### src/rtl/respawn_timer.sv
// Per-player death/respawn sequencer: retrigger, cancel, global pause, one-cycle respawn pulse.
// Optional invulnerability window after respawn is compiled in with RESPAWN_INVULN_EN.
module respawn_timer #(
    parameter int NUM_CH        = 2,
    parameter int CNT_W         = 27,
    parameter int DEAD_CYCLES   = 134217700,
    parameter int INVULN_CYCLES = 50000000
) (
    input  logic              clk,
    input  logic              reset,
    input  logic [NUM_CH-1:0] kill,
    input  logic [NUM_CH-1:0] cancel,
    input  logic              pause,
    output logic [NUM_CH-1:0] death,
    output logic [NUM_CH-1:0] respawn_pulse,
`ifdef RESPAWN_INVULN_EN
    output logic [NUM_CH-1:0] invuln,
`endif
    output logic              any_dead
);

    typedef enum logic [1:0] {
        ST_IDLE   = 2'd0,
`ifdef RESPAWN_INVULN_EN
        ST_INVULN = 2'd2,
`endif
        ST_DEAD   = 2'd1
    } state_t;

    localparam logic [CNT_W-1:0] CNT_ZERO  = {CNT_W{1'b0}};
    localparam logic [CNT_W-1:0] CNT_ONE   = {{(CNT_W-1){1'b0}}, 1'b1};
    localparam logic [CNT_W-1:0] DEAD_LAST = CNT_W'(DEAD_CYCLES - 1);
`ifdef RESPAWN_INVULN_EN
    localparam logic [CNT_W-1:0] INV_LAST  = CNT_W'(INVULN_CYCLES - 1);
    localparam state_t           ST_EXPIRY = ST_INVULN;
`else
    localparam state_t           ST_EXPIRY = ST_IDLE;
`endif

    state_t            state_r [NUM_CH];
    state_t            state_s [NUM_CH];
    logic [CNT_W-1:0]  count_r [NUM_CH];
    logic [CNT_W-1:0]  count_s [NUM_CH];
    logic [NUM_CH-1:0] death_s;
    logic [NUM_CH-1:0] pulse_s;
    logic [NUM_CH-1:0] death_r;
    logic [NUM_CH-1:0] pulse_r;
    logic              any_dead_r;
`ifdef RESPAWN_INVULN_EN
    logic [NUM_CH-1:0] invuln_s;
    logic [NUM_CH-1:0] invuln_r;
`endif

    // Next-state and next-output logic for every channel; priority cancel > kill > pause > count.
    always_comb begin
        death_s = {NUM_CH{1'b0}};
        pulse_s = {NUM_CH{1'b0}};
`ifdef RESPAWN_INVULN_EN
        invuln_s = {NUM_CH{1'b0}};
`endif
        for (int ch = 0; ch < NUM_CH; ch++) begin
            state_s[ch] = state_r[ch];
            count_s[ch] = count_r[ch];
            case (state_r[ch])
                ST_IDLE: begin
                    count_s[ch] = CNT_ZERO;
                    if (kill[ch] && !cancel[ch]) begin
                        state_s[ch] = ST_DEAD;
                    end else begin
                        state_s[ch] = ST_IDLE;
                    end
                end
                ST_DEAD: begin
                    if (cancel[ch]) begin
                        state_s[ch] = ST_IDLE;
                        count_s[ch] = CNT_ZERO;
                    end else if (kill[ch]) begin
                        count_s[ch] = CNT_ZERO;
                    end else if (pause) begin
                        count_s[ch] = count_r[ch];
                    end else if (count_r[ch] == DEAD_LAST) begin
                        // The compare stops the counter here, so it can never wrap.
                        state_s[ch] = ST_EXPIRY;
                        count_s[ch] = CNT_ZERO;
                        pulse_s[ch] = 1'b1;
                    end else begin
                        count_s[ch] = count_r[ch] + CNT_ONE;
                    end
                end
`ifdef RESPAWN_INVULN_EN
                ST_INVULN: begin
                    if (cancel[ch]) begin
                        state_s[ch] = ST_IDLE;
                        count_s[ch] = CNT_ZERO;
                    end else if (pause) begin
                        count_s[ch] = count_r[ch];
                    end else if (count_r[ch] == INV_LAST) begin
                        state_s[ch] = ST_IDLE;
                        count_s[ch] = CNT_ZERO;
                    end else begin
                        count_s[ch] = count_r[ch] + CNT_ONE;
                    end
                end
`endif
                default: begin
                    state_s[ch] = ST_IDLE;
                    count_s[ch] = CNT_ZERO;
                end
            endcase
            death_s[ch] = (state_s[ch] == ST_DEAD);
`ifdef RESPAWN_INVULN_EN
            invuln_s[ch] = (state_s[ch] == ST_INVULN);
`endif
        end
    end

    // State, counters and registered outputs; any_dead comes from the next-state vector to stay aligned.
    always_ff @(posedge clk or posedge reset) begin
        if (reset) begin
            for (int ch = 0; ch < NUM_CH; ch++) begin
                state_r[ch] <= ST_IDLE;
                count_r[ch] <= CNT_ZERO;
            end
            death_r    <= {NUM_CH{1'b0}};
            pulse_r    <= {NUM_CH{1'b0}};
            any_dead_r <= 1'b0;
`ifdef RESPAWN_INVULN_EN
            invuln_r   <= {NUM_CH{1'b0}};
`endif
        end else begin
            for (int ch = 0; ch < NUM_CH; ch++) begin
                state_r[ch] <= state_s[ch];
                count_r[ch] <= count_s[ch];
            end
            death_r    <= death_s;
            pulse_r    <= pulse_s;
            any_dead_r <= |death_s;
`ifdef RESPAWN_INVULN_EN
            invuln_r   <= invuln_s;
`endif
        end
    end

    assign death         = death_r;
    assign respawn_pulse = pulse_r;
    assign any_dead      = any_dead_r;
`ifdef RESPAWN_INVULN_EN
    assign invuln        = invuln_r;
`endif

endmodule

### config.mk
export PLATFORM = ihp-sg13g2
export DESIGN_NAME = respawn_timer
export DESIGN_NICKNAME = d
export VERILOG_FILES = /design/src/rtl/respawn_timer.sv
export SDC_FILE = /design/constraint.sdc
export NUM_CORES = 1
export LEC_CHECK = 0
export BUFFER_PORTS_ARGS = -buffer_cell sg13g2_buf_4
export CAP_MARGIN = 20
export CORE_ASPECT_RATIO = 1.75
export CORE_MARGIN = 20
export CORE_UTILIZATION = 57
export CTS_BUF_LIST = sg13g2_buf_4
export DETAILED_ROUTE_END_ITERATION = 6
export HOLD_SLACK_MARGIN = 0.05
export PLACE_DENSITY_LB_ADDON = 0.3
export SETUP_SLACK_MARGIN = 0.4
export SYNTH_ARGS = -nofsm -noshare
export SYNTH_HDL_FRONTEND = slang
export SYNTH_SLANG_ARGS = --single-unit
### constraint.sdc
create_clock -name clk -period 1.6 [get_ports clk]
set_input_delay 0.08 -clock clk [delete_from_list [all_inputs] [get_ports clk]]
set_output_delay 0.08 -clock clk [all_outputs]
set_load 0.02 [all_outputs]
==> results of run 1 <==
-- what timing repair did --
action | 4_1_cts | 5_1_grt
setup endpoints to repair | 48 | 49
gates resized for setup | 20 | 44
hold endpoints to repair | 4 | 1
setup buffers | 19 | 26
pin swaps | 11 | 33
hold buffers | 5 | 1
-- power by group --
| part | switching, W | internal, W |
|---|---|---|
| Sequential | 0.00000428 | 0.00200 |
| Combinational | 0.0000582 | 0.0000411 |
| Clock | 0.000393 | 0.000414 |
-- stage by stage --
stage / instance area (µm²) / worst slack, ns / utilization (%) / hold WS [ns] / power (W)
3_5_place_dp: 6000 / 0.222 / 62.0 / 0.288 / 0.00211
4_1_cts: 6600 / 0.379 / 68.2 / 0.0512 / 0.00291
5_1_grt: 7020 / 0.186 / 72.5 / 0.0828 / 0.00300
3_3_place_gp: 6000 / 0.241 / 62.0 / 0.281 / 0.00211
2_1_floorplan: 5760 / 0.400 / - / 0.190 / 0.00207
6_report: 7020 / 0.275 / 72.5 / 0.0896 / 0.00291
-- placed cells by master, fill, tap and decap left out, drive strengths merged --
cell	netlist	layout
inv	14	29
nand2	26	26
nand3	26	26
a221oi	1	1
nor2	51	51
a21o	1	1
nor4	4	4
nand4	29	29
and4	9	9
or3	5	5
nor3	9	9
xor2	25	25
or4	1	1
xnor2	8	8
nand3b	3	3
a21oi	16	16
nand2b	2	2
and3	9	9
buf	16	109
dlygate4sd3	0	6
a22oi	4	4
nor2b	5	5
or2	3	3
dfrbpq	59	59
o21ai	10	10
and2	12	12
-- critical path, cell delays in order, from the launching register on --
cell	delay [ns]
sg13g2_dfrbpq_2	0.20
sg13g2_nand3_1	0.13
sg13g2_nor4_2	0.21
sg13g2_buf_2	0.14
sg13g2_buf_2	0.08
sg13g2_nand4_1	0.13
sg13g2_buf_1	0.11
sg13g2_or3_1	0.13
sg13g2_a21oi_1	0.07
-- cell type report --
type / instances / area, µm² / share of cell area (%)
sequential: 59 / 2930 / 41.8
multi-input combinational: 259 / 2690 / 38.3
timing repair buffer: 98 / 992 / 14.1
clock buffer: 17 / 247 / 3.52
clock inverter: 15 / 81.6 / 1.16
inverter: 14 / 78.0 / 1.11
-- cell families after synthesis --
logic type | count (synthesis) | synth area share [%]
AND/OR/NAND/NOR | 194 | 31.6
flip-flops | 59 | 50.2
buffers and inverters | 30 | 4.57
AO/OA/AOI/OAI | 32 | 5.32
XOR/XNOR | 33 | 8.32
-- final timing paths --
check	startpoint	end	slack (ns)	depth (start not counted)
max	count_r[5]$_DFFE_PP0P_	count_r[25]$_DFFE_PP0P_	0.28	8
min	cancel[0]	death[0]$_DFF_PP0_	0.09	4
max reg2reg	count_r[5]$_DFFE_PP0P_	count_r[25]$_DFFE_PP0P_	0.28	8
min reg2reg	count_r[22]$_DFFE_PP0P_	count_r[22]$_DFFE_PP0P_	0.30	2
max in group asynchronous	reset	count_r[29]$_DFFE_PP0P_	0.64	5
min in group asynchronous	reset	count_r[2]$_DFFE_PP0P_	0.42	3
-- synthesized netlist by cell type, drive strengths merged, types with 2 or more instances --
library cell	n	area share [%]
dfrbpq	59	50
nor2	51	6.6
nand4	29	5.5
nand2	26	3.3
nand3	26	4.1
xor2	25	6.3
a21oi	16	2.5
buf	16	3.2
inv	14	1.3
and2	12	1.9
o21ai	10	1.6
and3	9	2.0
and4	9	2.3
nor3	9	1.5
xnor2	8	2.0
nor2b	5	0.79
or3	5	1.1
a22oi	4	0.75
nor4	4	0.94
nand3b	3	0.66
or2	3	0.47
nand2b	2	0.31
-- registers in the layout (all words and copies together) (netlist names) --
name / cells
any_dead: 1
count_r: 54
death: 2
respawn_pulse: 2
-- metal layers --
metal / part of all wire (%) / global-route usage (%) / vias up
Metal1: - / - / 1478
Metal4: 8.0 / 0 / 0
Metal2: 59 / 23.2 / 1350
Metal3: 33 / 8.30 / 137
Metal5: 0 / 0 / -
==> flow_metrics.env, run 1 <==
export IMPL_maximum_number_of_pins_on_one_net_before_global_route_repair=17
export IMPL_setup_total_negative_slack_ns=0
export IMPL_routed_wl_mm=10.7
export IMPL_metal4_layer_wire_length_in_the_routed_design_um=852
export IMPL_routed_wl_metal3_mm=3.49
export IMPL_final_period_utilization_pct=82.8
export IMPL_clockRootBuffer="sg13g2_buf_4"
export IMPL_yosys_register_bits=59
export IMPL_dpl_hpwl_mm=7.07
export IMPL_static_leakage_power_nw=205
export IMPL_n_antenna_cell=0
export IMPL_placed_cells=379
export IMPL_final_replace_weighted_congestion=0.504
export IMPL_power_density_cell_area_nw_per_um2=415
export IMPL_synth_yosys_seq_area_share_pct=50.2
export IMPL_placement_io_buffers=11
export IMPL_nNetsFinal=456
export IMPL_worst_hold_path_type="input port to register"
export IMPL_die_area_um2=20100
export IMPL_global_route_wire_length_before_repair_mm=16.6
export IMPL_layout_fillers=435
export IMPL_wl_metal2_mm=6.34
export IMPL_fmax_ghz=0.755
export IMPL_slew_limit_headroom_pct=90.5
export IMPL_syn_area_per_cell_um2=16.6
export IMPL_ctsHtreeMaxLevel=4
export IMPL_report_final_hold_viol_count=0
export IMPL_tritoncts_num_buffers=17
export IMPL_clock_sinks=59
export IMPL_grt_ovfl_total=0
export IMPL_mappedNetlistArea_um2=5760
export IMPL_violations="fanout limit"
export IMPL_clock_tree_buffer_depth=2
export IMPL_drt_wirelength_per_cell_um=23.1
export IMPL_netlist_instances=348
export IMPL_worst_endpoint_arrival_ns=1.49
export IMPL_worstSetupStartpointType="register"
export IMPL_grt_util_all_layers_pct=7.38
export IMPL_clk_pin_slew_ns=0.04
export IMPL_grt_pass1_vias=2632
export IMPL_timing_critical_path_to_type="register"
export IMPL_setup_viol_count_final=0
export IMPL_synth_lib_cells_used_distinct=30
export IMPL_clkLatencyLatePin_ns=0.29
export IMPL_placeableCoreArea_um2=9690
export IMPL_detail_route_vias_per_cell=6.42
export IMPL_finClkSkew_ns=0.0103
export IMPL_syn_nets=355
export IMPL_drc=0
export IMPL_grt_setup_unrepaired="true"
export IMPL_drt_iter0_markers=226
export IMPL_vias=2965
export IMPL_die_y_um=173
export IMPL_timing_max_transition_violations_final=0
export IMPL_max_cap_viol_count=0
export IMPL_vdd_ir_drop_worst_mv=3.79
export IMPL_worst_endpoint_required_ns=1.76
export IMPL_floorplan_initialDensity_pct=59.5
export IMPL_area_growth_pct=21.8
export IMPL_synth_warning_count=1
export IMPL_detail_route_first_pass_iterations=4
export IMPL_drt_antenna_net_count=0
export IMPL_status="finished with violations"
export IMPL_fanout_violations=1
export IMPL_path_class="register to register"
export IMPL_tritoncts="built"
export IMPL_num_io_pins=12
export IMPL_path_max_fanout=2
export IMPL_post_route_min_period_ns=1.32
export IMPL_drive_gt1_share_pct=20.8
export IMPL_num_tap_cells=0
export IMPL_fp_row_count=34
export IMPL_number_of_antenna_violations_at_the_first_check_in_global_routing=0
export IMPL_die_width_um=116
export IMPL_postSynth_topFlopCell="sg13g2_dfrbpq_1"
export IMPL_final_cell_count_no_fill=462
export IMPL_worst_pin_slew_ns=0.238
No activity file was read; power rests on OpenSTA's default activity.
==> inputs of run 2 (changes only) <==
ABC_AREA = 1   (was not set)
clock period = 1.3 ns   (was 1.6 ns; I/O delays follow)
==> flow_metrics.env, run 2 <==
export IMPL_ff2ff_setup_slack_ns=-0.06
export IMPL_fmax_ghz=0.735
export IMPL_largest_register_ff_count=54
export IMPL_combPwrFrac_pct=4.4
export IMPL_grt_setup_unrepaired="true"
export IMPL_yosysTopAreaCell="sg13g2_dfrbpq_1"
export IMPL_tritoncts_num_buffers=17
export IMPL_synth_yosys_seq_area_share_pct=52.4
export IMPL_clock_power_share_pct=28.0
export IMPL_routed_wl_mm=15.1
export IMPL_fanout_violations=1
export IMPL_fin_area_um2=7900
export IMPL_clkLatencyLatePin_ns=0.30
export IMPL_path_class="register to register"
export IMPL_detail_route_vias_per_cell=6.50
export IMPL_fp_row_count=33
export IMPL_num_io_pins=12
export IMPL_vdd_ir_drop_worst_mv=3.64
export IMPL_die_y_um=170
export IMPL_detail_route_first_pass_iterations=5
export IMPL_worst_setup_path_endpoint="count_r[26]$_DFFE_PP0P_"
export IMPL_path_max_fanout=3
export IMPL_violations="fanout limit, setup timing"
export IMPL_die_width_um=114
export IMPL_worst_hold_path_type="input port to register"
export IMPL_synth_commonest_cells="sg13g2_dfrbpq_1, sg13g2_nand2_1, sg13g2_nor2_1"
export IMPL_syn_area_per_cell_um2=14.8
export IMPL_min_delay_start="cancel[0]"
export IMPL_layout_fillers=287
export IMPL_biggest_register="count_r"
export IMPL_grt_ovfl_total=0
export IMPL_dp_slack_ns=0.0371
export IMPL_regToRegEndpoint="count_r[26]$_DFFE_PP0P_"
export IMPL_setup_viol_count_final=7
export IMPL_worst_endpoint_arrival_ns=1.53
export IMPL_setup_ws_ns=-0.0606
export IMPL_dpl_hpwl_mm=7.53
export IMPL_drt_iter0_markers=301
export IMPL_die_area_um2=19500
export IMPL_post_dp_cell_area_um2=6080
export IMPL_yosys_register_bits=59
export IMPL_drt_antenna_net_count=0
export IMPL_final_replace_weighted_congestion=0.473
export IMPL_tritoncts="built"
export IMPL_synthDominantCellAreaShare_pct=52.4
export IMPL_area_growth_pct=43.1
export IMPL_clock_sinks=59
export IMPL_cell_internal_pwr_w=0.00304
export IMPL_status="finished with violations"
export IMPL_grt_util_all_layers_pct=8.83
export IMPL_clk_pin_slew_ns=0.05
export IMPL_max_cap_viol_count=0
export IMPL_placement_io_buffers=11
export IMPL_drive_gt1_share_pct=40.2
export IMPL_ctsHtreeMaxLevel=4
export IMPL_mappedNetlistArea_um2=5520
export IMPL_most_common_layout_cells="sg13g2_buf_1, sg13g2_nor3_2, sg13g2_inv_1, sg13g2_dfrbpq_1, sg13g2_nand2_1"
export IMPL_worst_endpoint_required_ns=1.47
export IMPL_floorplan_initialDensity_pct=59.9
export IMPL_sw_share_pct=16.7
export IMPL_timing_critical_path_to_type="register"
export IMPL_finClkSkew_ns=0.0149
export IMPL_timing_max_transition_violations_final=0
export IMPL_slew_limit_headroom_pct=91.0
export IMPL_drc=0
export IMPL_r2r_start="count_r[6]$_DFFE_PP0P_"
export IMPL_worstSetupStartpointType="register"
export IMPL_vias=3575
export IMPL_number_of_antenna_violations_at_the_first_check_in_global_routing=0
export IMPL_clockRootBuffer="sg13g2_buf_4"
export IMPL_report_final_hold_viol_count=0
export IMPL_final_period_utilization_pct=105
export IMPL_drt_wirelength_per_cell_um=27.5
export IMPL_global_route_wire_length_before_repair_mm=18.5
export IMPL_layout_commonest_cell="sg13g2_buf_1"
export IMPL_synth_lib_cells_used_distinct=26
export IMPL_power_density_cell_area_nw_per_um2=462
export IMPL_switching_power_w=0.000610
export IMPL_sequentialPowerShare_pct=67.6
export IMPL_cp_startpoint="count_r[6]$_DFFE_PP0P_"
export IMPL_placeableCoreArea_um2=9220
export IMPL_synth_area_leaders="sg13g2_dfrbpq_1, sg13g2_nand2_1, sg13g2_nor2_1"
export IMPL_n_antenna_cell=0
export IMPL_nNetsFinal=545
export IMPL_netlist_instances=374
export IMPL_post_route_min_period_ns=1.36
export IMPL_postSynth_topFlopCell="sg13g2_dfrbpq_1"
export IMPL_static_leakage_power_nw=148
export IMPL_synthMostInstantiatedCell="sg13g2_dfrbpq_1"
export IMPL_num_tap_cells=0
export IMPL_worst_reg_to_reg_cells=10
export IMPL_grt_pass1_vias=2837
export IMPL_clock_tree_buffer_depth=2
export IMPL_maximum_number_of_pins_on_one_net_before_global_route_repair=17
export IMPL_syn_nets=381
export IMPL_synth_warning_count=1
export IMPL_worst_pin_slew_ns=0.227
## run 2: cell types whose count changed in the layout (fill, tap and decap cells not counted), sizes merged, moves of 7 or more
| cell | previous run | this run |
|---|---|---|
| and4 | 9 | 0 |
| buf | 109 | 161 |
| inv | 29 | 60 |
| nand2 | 26 | 63 |
| nand3 | 26 | 19 |
| nand4 | 29 | 4 |
| nor2b | 5 | 12 |
| nor3 | 9 | 46 |
| xor2 | 25 | 1 |
## run 2: power groups by stage
stage,Sequential [W],Clock (W),Combinational (W)
after floorplan,0.00250,0,0.0000522
after global placement,0.00249,0,0.000106
final,0.00247,0.00102,0.000160
after detailed placement,0.00249,0,0.000108
after CTS,0.00246,0.000985,0.000134
after global routing,0.00246,0.00111,0.000171
## run 2: per-stage QoR
step | TNS [ns] | total power (W) | instances | utilization (%) | hold slack (ns)
floorplan | 0 | 0.00255 | 374 | - | 0.121
detailed placement | 0 | 0.00260 | 417 | 65.9 | 0.212
CTS | 0 | 0.00358 | 513 | 78.2 | 0.0576
global route | -1.80 | 0.00374 | 550 | 85.7 | 0.0683
global placement | 0 | 0.00260 | 417 | 65.9 | 0.208
finish | -0.175 | 0.00365 | 550 | 85.7 | 0.0792
## run 2: logic make-up (layout without fill, tap and decap cells)
group	Yosys count	count (layout)	synth area share, %
buffers and inverters	51	227	5.26
DFF	59	59	52.4
xor gates and xnor gates	3	3	0.789
AOI/OAI and AO/OA	36	36	6.18
and+or+nand+nor	225	225	35.4
## run 2: layer usage
layer / GRT usage (%) / part of all wire [%] / wire length (µm)
Metal2: 27.4 / 54 / 8230
Metal3: 9.63 / 29 / 4420
Metal4: 0.243 / 16 / 2490
Metal5: 0 / 0 / 0
## run 2: worst min path at each step
stage                          to  cells after the start
6_report       death[0]$_DFF_PP0_                      4
5_1_grt        death[0]$_DFF_PP0_                      4
4_1_cts        death[0]$_DFF_PP0_                      4
3_5_place_dp   death[1]$_DFF_PP0_                      2
3_3_place_gp   death[1]$_DFF_PP0_                      2
2_1_floorplan  death[1]$_DFF_PP0_                      1
## run 2: timing repair
action	in CTS	in global routing
resized for setup	69	91
hold buffers	6	2
setup buffers	59	37
pin swaps	36	53
setup endpoints to repair	53	57
endpoints found under the hold margin	8	3
## run 2: cell type report
cell class / count / area, µm² / share of cell area (%)
flip-flops and latches: 59 / 2930 / 37.0
multi-input cells: 264 / 2870 / 36.4
inverters: 46 / 332 / 4.20
clock inverters: 14 / 76.2 / 0.964
repair buffers: 150 / 1450 / 18.3
clock buffers: 17 / 247 / 3.12
## run 2: critical path, cell delays in order, from the launching register on
cell and delay, ns:
sg13g2_dfrbpq_1 0.23, sg13g2_nand2_2 0.07, sg13g2_nor2b_2 0.07, sg13g2_nand3_1 0.12, sg13g2_buf_1 0.11, sg13g2_nor3_2 0.13, sg13g2_nand3_1 0.16, sg13g2_nor2_2 0.13
sg13g2_nand2_2 0.09, sg13g2_nand2_2 0.05, sg13g2_nor2b_2 0.09
==> inputs of run 3 (changes only) <==
==> constraint.sdc (replaced) <==
create_clock -name clk -period 1.3 [get_ports clk]
set_input_delay 0.065 -clock clk [delete_from_list [all_inputs] [get_ports clk]]
set_output_delay 0.065 -clock clk [all_outputs]
set_load 0.05 [all_outputs]
==> flow_metrics.env, run 3 (same netlist as run 2, synthesis figures left out) <==
export IMPL_status="finished with violations"
export IMPL_violations="fanout limit, setup timing"
export IMPL_path_common_cell="sg13g2_buf_1"
export IMPL_critical_path_n_buffers_inverters=3
export IMPL_grt_util_metal2_pct=30.9
export IMPL_drt_iter0_markers=387
export IMPL_final_replace_weighted_congestion=0.472
export IMPL_drc=0
export IMPL_crit_path_cell_trace="nand2_2 -> buf_1 -> nor2_2 -> nand3_1 -> buf_1 -> nor3_2 -> buf_2 -> nand3b_1 -> o21ai_1 -> a21oi_1"
export IMPL_max_cap_viol_count=0
export IMPL_timing_max_transition_violations_final=0
export IMPL_number_of_antenna_violations_at_the_first_check_in_global_routing=0
export IMPL_area_growth_pct=46.5
export IMPL_routed_wl_mm=15.7
export IMPL_fp_row_count=33
export IMPL_global_route_wire_length_before_repair_mm=20.6
export IMPL_regToRegEndpoint="count_r[24]$_DFFE_PP0P_"
export IMPL_num_io_pins=12
export IMPL_die_area_um2=19500
export IMPL_die_width_um=114
export IMPL_worst_pin_slew_ns=0.273
export IMPL_nNetsFinal=544
export IMPL_floorplan_initialDensity_pct=59.9
export IMPL_vias=3702
export IMPL_grtUsagemetal3_pct=10.3
export IMPL_routed_wl_metal3_mm=4.49
export IMPL_num_tap_cells=0
export IMPL_min_to="count_r[3]$_DFFE_PP0P_"
export IMPL_drt_antenna_net_count=0
export IMPL_path_delay_family="simple AND/OR/NAND/NOR gates"
export IMPL_drive_gt1_share_pct=40.5
export IMPL_detail_route_vias_per_cell=6.73
export IMPL_gr_max_usage_layer="Metal2"
export IMPL_fanout_violations=1
export IMPL_path_max_fanout=3
export IMPL_fmax_ghz=0.700
export IMPL_report_final_hold_viol_count=0
export IMPL_vdd_ir_drop_worst_mv=4.30
export IMPL_grt_setup_unrepaired="true"
export IMPL_worst_hold_path_num_cells=5
export IMPL_setup_ws_ns=-0.128
export IMPL_critical_path_max_stage_delay_ns=0.21
export IMPL_placed_cells=417
export IMPL_min_delay_start="cancel[1]"
export IMPL_layout_commonest_cell="sg13g2_buf_1"
export IMPL_dpl_hpwl_mm=7.72
export IMPL_clkLatencyLatePin_ns=0.30
export IMPL_metal4_layer_wire_length_in_the_routed_design_mm=3.15
export IMPL_maximum_number_of_pins_on_one_net_before_global_route_repair=17
export IMPL_worst_endpoint_arrival_ns=1.59
export IMPL_setup_viol_count_final=35
export IMPL_path_class="register to register"
export IMPL_slew_limit_headroom_pct=89.1
export IMPL_die_y_um=170
export IMPL_worstSetupStartpointType="register"
export IMPL_clock_tree_buffer_depth=2
export IMPL_cts_hold_fix_buffers=4
export IMPL_worst_reg_to_reg_cells=10
export IMPL_ff2ff_setup_slack_ns=-0.13
export IMPL_tritoncts_num_buffers=17
export IMPL_worst_hold_path_type="input port to register"
export IMPL_clk_pin_slew_ns=0.05
export IMPL_static_leakage_power_nw=146
export IMPL_fin_util_pct=87.7
export IMPL_worst_endpoint_required_ns=1.46
export IMPL_r2r_start="count_r[0]$_DFFE_PP0P_"
export IMPL_placeableCoreArea_um2=9220
export IMPL_grt_util_all_layers_pct=9.96
export IMPL_crit_path_top_delay_cell="sg13g2_dfrbpq_2"
export IMPL_tritoncts="built"
export IMPL_post_route_min_period_ns=1.43
export IMPL_clock_sinks=59
export IMPL_most_common_layout_cells="sg13g2_buf_1, sg13g2_inv_1, sg13g2_nor3_2"
export IMPL_final_cell_count_no_fill=550
export IMPL_power_density_cell_area_nw_per_um2=461
export IMPL_finClkSkew_ns=0.0197
export IMPL_final_period_utilization_pct=110
export IMPL_grt_pass1_vias=3039
export IMPL_grt_ovfl_total=0
export IMPL_drt_wirelength_per_cell_um=28.5
export IMPL_timing_critical_path_to_type="register"
export IMPL_ctsHtreeMaxLevel=4
export IMPL_clockRootBuffer="sg13g2_buf_4"
export IMPL_wl_metal2_mm=8.04
export IMPL_biggest_register="count_r"
export IMPL_placement_io_buffers=11
export IMPL_detail_route_first_pass_iterations=5
export IMPL_largest_register_ff_count=54
export IMPL_n_antenna_cell=0
export IMPL_grt_metal4_usage_pct=0.996
==> run 3: changes by cell type in the layout (fill, tap and decap cells not counted), sizes merged <==
| cell | previous run | this run |
|---|---|---|
| buf | 161 | 162 |
| dlygate4sd3 | 6 | 4 |
| inv | 60 | 61 |
==> run 3: worst max path at each step <==
stage / from / depth (start not counted) / endpoint / slack [ns]
6_report: count_r[0]$_DFFE_PP0P_ / 10 / count_r[24]$_DFFE_PP0P_ / -0.13
5_1_grt: count_r[0]$_DFFE_PP0P_ / 10 / count_r[24]$_DFFE_PP0P_ / -0.20
4_1_cts: count_r[0]$_DFFE_PP0P_ / 9 / count_r[26]$_DFFE_PP0P_ / 0.07
3_5_place_dp: count_r[6]$_DFFE_PP0P_ / 9 / count_r[12]$_DFFE_PP0P_ / -0.01
3_3_place_gp: count_r[6]$_DFFE_PP0P_ / 9 / count_r[18]$_DFFE_PP0P_ / 0.04
2_1_floorplan: count_r[0]$_DFFE_PP0P_ / 9 / count_r[26]$_DFFE_PP0P_ / 0.13
==> run 3: final cells by class <==
cell class                 count  area [µm²]
timing repair buffer         149        1650
inverter                      46         334
sequential                    59        2930
clock inverter                15        81.6
fill                         252        1130
clock buffer                  17         247
multi-input combinational    264        2840
==> run 3: per-layer routing <==
metal / vias to the layer above / share of wire, %
Metal5: - / 0.11
Metal4: 4 / 20
Metal3: 380 / 29
Metal2: 1698 / 51
Metal1: 1620 / -
==> run 3: metrics by stage <==
step	TNS [ns]	hold WS, ns	power [W]	setup slack, ns	cell area [µm²]
after global routing	-4.65	0.0589	0.00382	-0.202	8090
after detailed placement	-0.0257	0.215	0.00261	-0.0125	6210
after global placement	0	0.208	0.00261	0.0359	6210
after floorplan	0	0.121	0.00256	0.128	5830
after CTS	0	0.0446	0.00362	0.0676	7520
final	-1.22	0.0893	0.00373	-0.128	8090
==> run 3: timing repair <==
action	4_1_cts	5_1_grt
pin swaps	45	43
setup buffers	68	29
endpoints found under the hold margin	8	1
resized for setup	71	62
setup endpoints to repair	55	62
==> run 3: worst min-delay path: stages <==
cell and delay (ns):
sg13g2_buf_4 0.07, sg13g2_nor3_2 0.04, sg13g2_buf_1 0.07, sg13g2_o21ai_1 0.05, sg13g2_nor2b_1 0.06
==> run 3: report_power, final <==
| group | total, W | switching, W | internal [W] |
|---|---|---|---|
| clock network | 0.00106 | 0.000546 | 0.000511 |
| registers | 0.00247 | 0.00000558 | 0.00246 |
| logic | 0.000205 | 0.000111 | 0.0000941 |
| total | 0.00373 | 0.000663 | 0.00306 |
